**src/rtl/program_loader.sv**
```systemverilog
// program_loader: streams programmer bytes into the 16x8 RAM through the shared MAR/RAM bus.
// Latency: byte accepted at edge N -> MAR_LD in cycle N+1, RAM_WE in N+2, READY again N+3 (N+4 with verify).
// Backpressure: READY only in WAIT_BYTE; the producer holds PRGM/PRGM_IN until READY && PRGM on an edge.
//
// Optional feature macro: LOADER_VERIFY_EN adds a VERIFY read-back cycle per byte, RAM_RD and sticky ERR.
//
// Ports:
//   CLK, RESET          clock, synchronous active-high reset
//   GO, START_ADDR, LEN session start command (sampled in IDLE only), start address, byte count
//   PRGM_IN, PRGM       program byte and its valid
//   RAM_Q               combinational RAM read data at the current MAR address
//   READY, BUSY, DONE   handshake ready, session active, one-cycle end-of-session pulse
//   ERR                 sticky verify mismatch (0 without LOADER_VERIFY_EN)
//   BUS_OUT, BUS_EN     shared bus drive value and ownership
//   MAR_LD, RAM_WE      MAR load strobe, RAM write strobe
//   RAM_RD              verify read strobe
//   COUNT               bytes written this session
module program_loader #(
    parameter int ADDR_W = 4,
    parameter int DATA_W = 8
) (
    input  logic              CLK,
    input  logic              RESET,
    input  logic              GO,
    input  logic [ADDR_W-1:0] START_ADDR,
    input  logic [ADDR_W:0]   LEN,
    input  logic [DATA_W-1:0] PRGM_IN,
    input  logic              PRGM,
    input  logic [DATA_W-1:0] RAM_Q,
    output logic              READY,
    output logic              BUSY,
    output logic              DONE,
    output logic              ERR,
    output logic [DATA_W-1:0] BUS_OUT,
    output logic              BUS_EN,
    output logic              MAR_LD,
    output logic              RAM_WE,
    output logic              RAM_RD,
    output logic [ADDR_W:0]   COUNT
);

`ifdef LOADER_VERIFY_EN
    typedef enum logic [2:0] {
        S_IDLE, S_WAIT_BYTE, S_ADDR, S_DATA, S_VERIFY
    } state_t;
`else
    typedef enum logic [2:0] {
        S_IDLE, S_WAIT_BYTE, S_ADDR, S_DATA
    } state_t;
`endif

    localparam logic [ADDR_W:0]   LEN_MAX   = {1'b1, {ADDR_W{1'b0}}};
    localparam logic [ADDR_W:0]   COUNT_ONE = {{ADDR_W{1'b0}}, 1'b1};
    localparam logic [ADDR_W-1:0] ADDR_ONE  = {{(ADDR_W-1){1'b0}}, 1'b1};

    state_t              state_q, state_d;
    logic [ADDR_W-1:0]   addr_q, addr_d;
    logic [ADDR_W:0]     len_q, len_d;
    logic [ADDR_W:0]     count_q, count_d;
    logic [DATA_W-1:0]   byte_q, byte_d;
    logic                done_q, done_d;
    logic [ADDR_W:0]     len_clamped;
    logic [ADDR_W:0]     count_inc;
    logic                advance;

`ifdef LOADER_VERIFY_EN
    logic                err_q, err_d;
`else
    // RAM_Q is only consumed by the verify logic.
    logic                unused_ram_q;
    assign unused_ram_q = ^RAM_Q;
`endif

    assign len_clamped = (LEN > LEN_MAX) ? LEN_MAX : LEN;
    assign count_inc   = count_q + COUNT_ONE;

    always_ff @(posedge CLK) begin
        if (RESET) begin
            state_q <= S_IDLE;
            addr_q  <= '0;
            len_q   <= '0;
            count_q <= '0;
            byte_q  <= '0;
            done_q  <= 1'b0;
`ifdef LOADER_VERIFY_EN
            err_q   <= 1'b0;
`endif
        end else begin
            state_q <= state_d;
            addr_q  <= addr_d;
            len_q   <= len_d;
            count_q <= count_d;
            byte_q  <= byte_d;
            done_q  <= done_d;
`ifdef LOADER_VERIFY_EN
            err_q   <= err_d;
`endif
        end
    end

    always_comb begin
        state_d = state_q;
        addr_d  = addr_q;
        len_d   = len_q;
        count_d = count_q;
        byte_d  = byte_q;
        done_d  = 1'b0;
        advance = 1'b0;
`ifdef LOADER_VERIFY_EN
        err_d   = err_q;
`endif

        case (state_q)
            S_IDLE: begin
                if (GO) begin
                    addr_d  = START_ADDR;
                    len_d   = len_clamped;
                    count_d = '0;
`ifdef LOADER_VERIFY_EN
                    err_d   = 1'b0;
`endif
                    // An empty session ends immediately without touching the bus.
                    if (len_clamped == '0) begin
                        done_d = 1'b1;
                    end else begin
                        state_d = S_WAIT_BYTE;
                    end
                end
            end
            S_WAIT_BYTE: begin
                if (PRGM) begin
                    byte_d  = PRGM_IN;
                    state_d = S_ADDR;
                end
            end
            S_ADDR: begin
                state_d = S_DATA;
            end
            S_DATA: begin
`ifdef LOADER_VERIFY_EN
                state_d = S_VERIFY;
`else
                advance = 1'b1;
`endif
            end
`ifdef LOADER_VERIFY_EN
            S_VERIFY: begin
                // A mismatch is recorded but the session carries on.
                if (RAM_Q != byte_q) begin
                    err_d = 1'b1;
                end
                advance = 1'b1;
            end
`endif
            default: begin
                state_d = S_IDLE;
            end
        endcase

        // Per-byte bookkeeping when the write (and optional verify) has finished.
        if (advance) begin
            addr_d  = addr_q + ADDR_ONE;
            count_d = count_inc;
            if (count_inc == len_q) begin
                state_d = S_IDLE;
                done_d  = 1'b1;
            end else begin
                state_d = S_WAIT_BYTE;
            end
        end
    end

    // Strobes are decodes of the state register; RESET masks them so a write
    // coinciding with reset never reaches the RAM.
    assign READY   = !RESET && (state_q == S_WAIT_BYTE);
    assign BUSY    = !RESET && (state_q != S_IDLE);
    assign BUS_EN  = !RESET && ((state_q == S_ADDR) || (state_q == S_DATA));
    assign MAR_LD  = !RESET && (state_q == S_ADDR);
    assign RAM_WE  = !RESET && (state_q == S_DATA);
    assign BUS_OUT = RESET                 ? '0 :
                     (state_q == S_ADDR)   ? {{(DATA_W-ADDR_W){1'b0}}, addr_q} :
                     (state_q == S_DATA)   ? byte_q : '0;
    assign DONE    = done_q;
    assign COUNT   = count_q;

`ifdef LOADER_VERIFY_EN
    assign RAM_RD  = !RESET && (state_q == S_VERIFY);
    assign ERR     = err_q;
`else
    assign RAM_RD  = 1'b0;
    assign ERR     = 1'b0;
`endif

endmodule
```
**config.mk**
```make
export PLATFORM = ihp-sg13g2
export DESIGN_NAME = program_loader
export DESIGN_NICKNAME = d
export VERILOG_FILES = /design/src/rtl/program_loader.sv
export SDC_FILE = /design/constraint.sdc
export NUM_CORES = 1
export LEC_CHECK = 0
export ABC_AREA = 1
export BUFFER_PORTS_ARGS = -buffer_cell sg13g2_buf_1
export CAP_MARGIN = 20
export CORE_UTILIZATION = 52
export CTS_CLUSTER_SIZE = 7
export DETAILED_ROUTE_END_ITERATION = 8
export HOLD_SLACK_MARGIN = 0.12
export PLACE_DENSITY = 0.81
export SYNTH_ARGS = -nofsm -noshare
export SYNTH_HDL_FRONTEND = slang
export SYNTH_SLANG_ARGS = --single-unit
```
**constraint.sdc**
```tcl
create_clock -name CLK -period 1 [get_ports CLK]
set_input_delay 0.2 -clock CLK [delete_from_list [all_inputs] [get_ports CLK]]
set_output_delay 0.2 -clock CLK [all_outputs]
set_load 0.01 [all_outputs]
```
==> impl_results.md, run 1 <==
* Outcome: finished, violations left
* Failing checks: setup timing
* Flops & latches, synth at 25
* Dpl cells at 273
* Pins Over Slew Limit at 0
* Area occupied by multi-input gates at 0.00116 mm2
* Leak at 0.0911 uW
* Clk sink count at 25
* Final setup viols at 35
* Clk_skew at 7.17 ps
* Largest net degree at the start of global routing at 9
* Sw power at 474 uW
* Worst Tran Pin Value at 161 ps
* Top cell type's share of synthesized area at 47.1%
* Clk pwr share at 18.7%
* Most frequent cells in the layout: buf_1 (69), inv_1 (27), buf_2 (27), tiehi (25)
* Rel. slew slack at 93.6%
* Commonest non-fill, non-tap cell in the layout: buf_1
* Worst slack at placement at -69.9 ps
* Dpl hpwl at 4280 um
* Total GRT Usage at 7.29%
* CP Class: flip-flop to output pin
* Cts bufs inserted at 5
* Cell area after layout at 0.00368 mm2
* CP arrival at 990 ps
* Critical Path RT at 800 ps
* R2R cell count at 8
* Die height at 106 um
* GPL Wtd Cong at 0.519
* Number of DRC markers in iteration 0 at 142
* Cell taking the most area after synthesis: dfrbpq_1
* Layout area overhead at 41.5%
* I/O Buffers at 39
* Worst Hold Depth at 3
* Final worst slack at -194 ps
* Placed Area at 0.00322 mm2
* Seq/Total Area, Yosys at 47.1%
* CP max-delay cell: dfrbpq_2
* Drt first pass iters at 4
* Max-fanout violation count at 0
* Max-cap violations at 0
* CP cell instances: inv_4 > nor2_2 > inv_2 > nor2_2 > inv_2 > o21ai_1 > buf_2
* Vias at 1607
* FMAX at 837 MHz
* Starting Density at 54.6%
* Vias in the first global route at 1469
* Clock root buffer: buf_4
* Num ports at 50
* Total global routing overflow at 0
* Core area at 0.00477 mm2
* RSZ-0062 raised after global routing: true
* Fill cells at 213
* Hold buffers post-CTS at 0
* Maximum clock path buffer count at 2
* Layout Utilization at 77.2%
* Power Dens Cells at 616 mW/mm2
* Mean Syn Cell Area at 14.1 um2
* Period minus WS final at 1190 ps
* Wire length per cell at 21.2 um
* CTS tree: done
* Sequential standard cell area at 0.00123 mm2
* Maximum vdd drop at 5320 uV
* Ant. Diodes at 0
* Clock transition at path regs at 50 ps
* Die Wd at 106 um
* Rows at 18
* P_int at 1790 uW
* First-pass GRT wire length at 8620 um
* Clock latency on the worst-skew pair at 200 ps
* Ys Warns at 1
* Crit path launch type: flip-flop
* Die footprint at 0.0112 mm2
* CP endpoint kind: output pin
* Post-Synthesis Cells at 184
* Reg power frac at 65.0%
* Antenna Violating Nets Remaining at 0
* Tap Count at 0
* Fraction of layout cells with a size suffix above 1 at 26.9%
* Mapped cell area at 0.00260 mm2
* Area contributors post-synth: dfrbpq_1 (47%), o21ai_1 (7.3%), inv_1 (6.3%)
* Worst-path maximum fanout at 4
* Initial antenna violation count at 0
* Comb pwr share at 16.3%
* H-tree depth at 2
* DRC at 0
* CP peak stage delay at 220 ps
* Vias per inst at 5.22
* Sw Ratio at 20.9%
* Hold crit path type: primary input to flip-flop
* Final hold vios at 0
* Final nets at 336
* Detailed Route WL at 6540 um
* Synth unique cells at 25
* Final Non-Filler Cells at 308
* Final period util at 119%
[synthesized netlist by cell type, drive strengths merged]
cell	instances
a21o	1
a21oi	15
a221oi	2
a22oi	5
buf	7
dfrbpq	25
inv	33
nand2	25
nand2b	4
nand3	11
nand4	1
nor2	20
nor2b	6
nor3	4
nor4	1
o21ai	21
tiehi	1
tielo	1
xnor2	1
[power groups by stage]
stage | clock network, uW | registers [uW] | logic (uW)
final | 424 | 1470 | 370
after global routing | 477 | 1480 | 407
after CTS | 431 | 1470 | 293
after detailed placement | 0 | 1480 | 260
after global placement | 0 | 1480 | 252
after floorplan | 0 | 1480 | 177
[worst max-delay path: cells and delay by family (launching register included)]
kind,cells,cell delay [ps]
AND/OR/NAND/NOR,2,150
AO/OA/AOI/OAI,1,140
flip-flops,1,220
buffers and inverters,4,280
[final cells by class]
| class | instances | share of cell area, % |
|---|---|---|
| timing repair buffer | 98 | 21.5 |
| clock buffer | 5 | 1.97 |
| inverter | 33 | 5.72 |
| multi-input combinational | 117 | 31.5 |
| sequential | 25 | 33.5 |
| tie | 27 | 5.32 |
| clock inverter | 3 | 0.444 |
[sequential cells by signal (all words and copies together) (netlist names)]
register,count
COUNT,5
DONE,1
addr_q,4
byte_q,8
len_q,5
state_q,2
[through the flow]
step | hold slack [ps] | setup TNS (ps) | total power [uW]
final | 154 | -1820 | 2270
after CTS | 147 | -502 | 2190
after global placement | 302 | -141 | 1730
after detailed placement | 312 | -247 | 1740
after floorplan | 288 | 0 | 1650
after global routing | 134 | -4030 | 2360
[path summary, 6_finish.rpt]
kind | startpoint | to | slack, ps
max | state_q[1] | BUS_OUT[0] | -190
max reg2reg | state_q[1] | addr_q[1] | -80
min reg2reg | addr_q[3] | addr_q[3] | 320
min | PRGM_IN[4] | byte_q[4] | 150
[per-layer routing]
metal / vias to the layer above / wire [um] / global-route usage (%)
Metal1: 829 / - / -
Metal2: 701 / 3460 / 19.6
Metal3: 75 / 2480 / 10.7
Metal4: 2 / 588 / 0
Metal5: - / 12 / 0
[what timing repair did]
item	CTS	global route
gates resized for setup	25	31
pin swaps	4	20
setup buffers	13	17
endpoints found under the setup margin	18	28
[logic make-up (layout without fill, tap and decap cells)]
| group | count (synthesis) | in the layout | synth area share, % |
|---|---|---|---|
| compound gates | 44 | 44 | 16.5 |
| xor+xnor | 1 | 1 | 0.558 |
| simple gates | 72 | 72 | 25.0 |
| flops | 25 | 25 | 47.1 |
| other cells | 2 | 27 | 0.558 |
| buf+inv | 40 | 139 | 10.3 |
(Power assumes the default switching activity.)
==> run 2: changes to the inputs <==
--- a/config.mk
+++ b/config.mk
@@ -8,11 +8,13 @@
 export ABC_AREA = 1
 export BUFFER_PORTS_ARGS = -buffer_cell sg13g2_buf_1
 export CAP_MARGIN = 20
-export CORE_UTILIZATION = 52
+export CELL_PAD_IN_SITES_DETAIL_PLACEMENT = 1
+export CELL_PAD_IN_SITES_GLOBAL_PLACEMENT = 2
+export CORE_UTILIZATION = 31
 export CTS_CLUSTER_SIZE = 7
 export DETAILED_ROUTE_END_ITERATION = 8
 export HOLD_SLACK_MARGIN = 0.12
-export PLACE_DENSITY = 0.81
+export PLACE_DENSITY_LB_ADDON = 0.1
 export SYNTH_ARGS = -nofsm -noshare
 export SYNTH_HDL_FRONTEND = slang
 export SYNTH_SLANG_ARGS = --single-unit
==> impl_results.md, run 2 (synthesis gave the netlist of run 1 again) <==
* Clk_skew at 1.94 ps (-5.23 ps)
* Antenna Violating Nets Remaining at 0 (unchanged)
* Clock latency on the worst-skew pair at 190 ps (about the same)
* Metal4 Resource Use GR at 0% (unchanged)
* CTS tree: done
* Metal2 Usage GRT at 12.8% (-6.9 points)
* CP cell instances: inv_1 > nor2_2 > inv_2 > nor2_2 > inv_2 > o21ai_1 > buf_2
* Fraction of layout cells with a size suffix above 1 at 27.5% (+0.56 points)
* Die Wd at 127 um (+20%)
* Leak at 0.245 uW (+170%)
* Clk pwr share at 18.5% (-0.2 points)
* Rel. slew slack at 93.9% (+0.35 points)
* Starting Density at 32.8% (-22 points)
* Drt first pass iters at 4 (unchanged)
* Ant. Diodes at 0 (unchanged)
* Number of DRC markers in iteration 0 at 36 (-75%)
* CP endpoint kind: output pin
* CP peak stage delay at 200 ps (-20 ps)
* Comb pwr share at 16.7% (+0.4 points)
* CP Class: flip-flop to output pin
* Die footprint at 0.0160 mm2 (+43%)
* Period minus WS final at 1100 ps (-91.7 ps)
* First-pass GRT wire length at 9340 um (+8.4%)
* Metal4 wire len at 60 um (-90%)
* I/O Buffers at 39 (unchanged)
* Dpl hpwl at 4740 um (+11%)
* Largest Register: byte_q
* Power Dens Cells at 609 mW/mm2 (-1.1%)
* Placed Area at 0.00329 mm2 (+2.2%)
* Wire length per cell at 19.3 um (-9.1%)
* Hold crit path type: primary input to flip-flop
* Vias per inst at 4.68 (-10%)
* Layout area overhead at 43.1%
* Final nets at 337 (+0.30%)
* Largest net degree at the start of global routing at 9 (unchanged)
* Max-cap violations at 0 (unchanged)
* Core area at 0.00793 mm2 (+66%)
* Tap Count at 0 (unchanged)
* Clock root buffer: buf_4
* Power Total at 2270 uW (about the same)
* Num ports at 50 (unchanged)
* Buf+Inv Stages, Crit Path at 4 (unchanged)
* RSZ-0062 raised after global routing: true
* Maximum vdd drop at 11000 uV (+110%)
* Worst Tran Pin Value at 152 ps (-8.69 ps)
* Largest register FFs at 8 (unchanged)
* GRT Max-Usage Layer: Metal2
* Final period util at 110% (-9.2 points)
* Clock transition at path regs at 50 ps (about the same)
* CP max-delay cell: dfrbpq_2
* Clk sink count at 25 (unchanged)
* Maximum clock path buffer count at 2 (unchanged)
* Cts bufs inserted at 5 (unchanged)
* Initial antenna violation count at 0 (unchanged)
* Final worst slack at -103 ps (+91.7 ps)
* CP arrival at 900 ps (-90 ps)
* Final hold vios at 0 (unchanged)
* Crit path launch type: flip-flop
* Failing checks: setup timing
* Worst-path maximum fanout at 4 (unchanged)
* GPL Wtd Cong at 0.509 (-1.9%)
* Die height at 127 um (+20%)
* Cell area after layout at 0.00372 mm2 (+1.1%)
* Rows at 23 (+5)
* Critical Path RT at 800 ps (about the same)
* H-tree depth at 2 (unchanged)
* Detailed Route WL at 5960 um (-8.8%)
* Most frequent cells in the layout: buf_1 (68), inv_1 (28), buf_2 (26), tiehi (25)
* FMAX at 907 MHz (+8.3%)
* Max-fanout violation count at 0 (unchanged)
* Pins Over Slew Limit at 0 (unchanged)
* TNS Setup at -939 ps (+881 ps)
* Metal3 GRT Util at 8.57% (-2.1 points)
* Final setup viols at 18 (-49%)
* Final hold slack at 161 ps (+7.12 ps)
* P_int at 1810 uW (+1.2%)
* DRC at 0 (unchanged)
* Vias at 1447 (-10%)
* Top delay family on crit path: buffers and inverters
* Reg power frac at 64.8% (-0.2 points)
* Sw Ratio at 20.0% (-0.89 points)
* Sw power at 454 uW (-4.2%)
* Metal2 wire length at 3350 um (-2.9%)
* Total global routing overflow at 0 (unchanged)
* Vias in the first global route at 1604 (+9.2%)
* Total GRT Usage at 5.21% (-2.1 points)
* Commonest non-fill, non-tap cell in the layout: buf_1
* Outcome: finished, violations left
* WL Metal3 at 2550 um (+2.7%)
## run 2: changes by cell type in the layout (fill, tap and decap cells not counted), sizes merged
cell  delta
buf      +1
## run 2: power groups by stage
| stage | clock (uW) | sequential [uW] | combinational, uW |
|---|---|---|---|
| finish | 420 | 1470 | 378 |
| global route | 487 | 1470 | 424 |
| CTS | 448 | 1470 | 297 |
| detailed placement | 0 | 1490 | 282 |
| global placement | 0 | 1480 | 280 |
| floorplan | 0 | 1480 | 177 |
## run 2: per-layer routing
metal   part of all wire, %  up-vias
Metal1                    -      831
Metal2                   56      608
Metal3                   43        8
Metal4                  1.0        0
Metal5                    0        -
## run 2: final timing paths
check	startpoint	to	slack, ps	cells past startpoint
min	PRGM_IN[0]	byte_q[0]	160	3
min reg2reg	COUNT[4]	COUNT[4]	320	2
max reg2reg	state_q[1]	len_q[0]	-20	9
max	state_q[1]	BUS_OUT[1]	-100	7
## run 2: per-stage QoR
stage	util (%)	std cells	worst slack, ps
2_1_floorplan	-	209	13.9
3_3_place_gp	41.6	280	-49.2
3_5_place_dp	41.6	280	-75.2
4_1_cts	43.6	291	-126
5_1_grt	47.0	309	-193
6_report	47.0	309	-103
## run 2: tightest hold or removal path, stage by stage
cell and delay (ps):
buf_1 50, inv_1 30, a21oi_1 40
## run 2: what timing repair did
| action | CTS | global route |
|---|---|---|
| pin swaps | 1 | 13 |
| gates resized for setup | 22 | 30 |
| endpoints found under the setup margin | 16 | 31 |
| setup buffers | 3 | 20 |
| cloned | 0 | 0 |
| hold buffers | 0 | 0 |
## run 2: final cells by class
type / instances / area (um2)
inverters: 33 / 201
repair buffers: 99 / 838
flip-flops and latches: 25 / 1230
clock inverters: 3 / 16.3
tie cells: 27 / 196
multi-input cells: 117 / 1170
clock buffers: 5 / 72.6
fillers: 617 / 4210
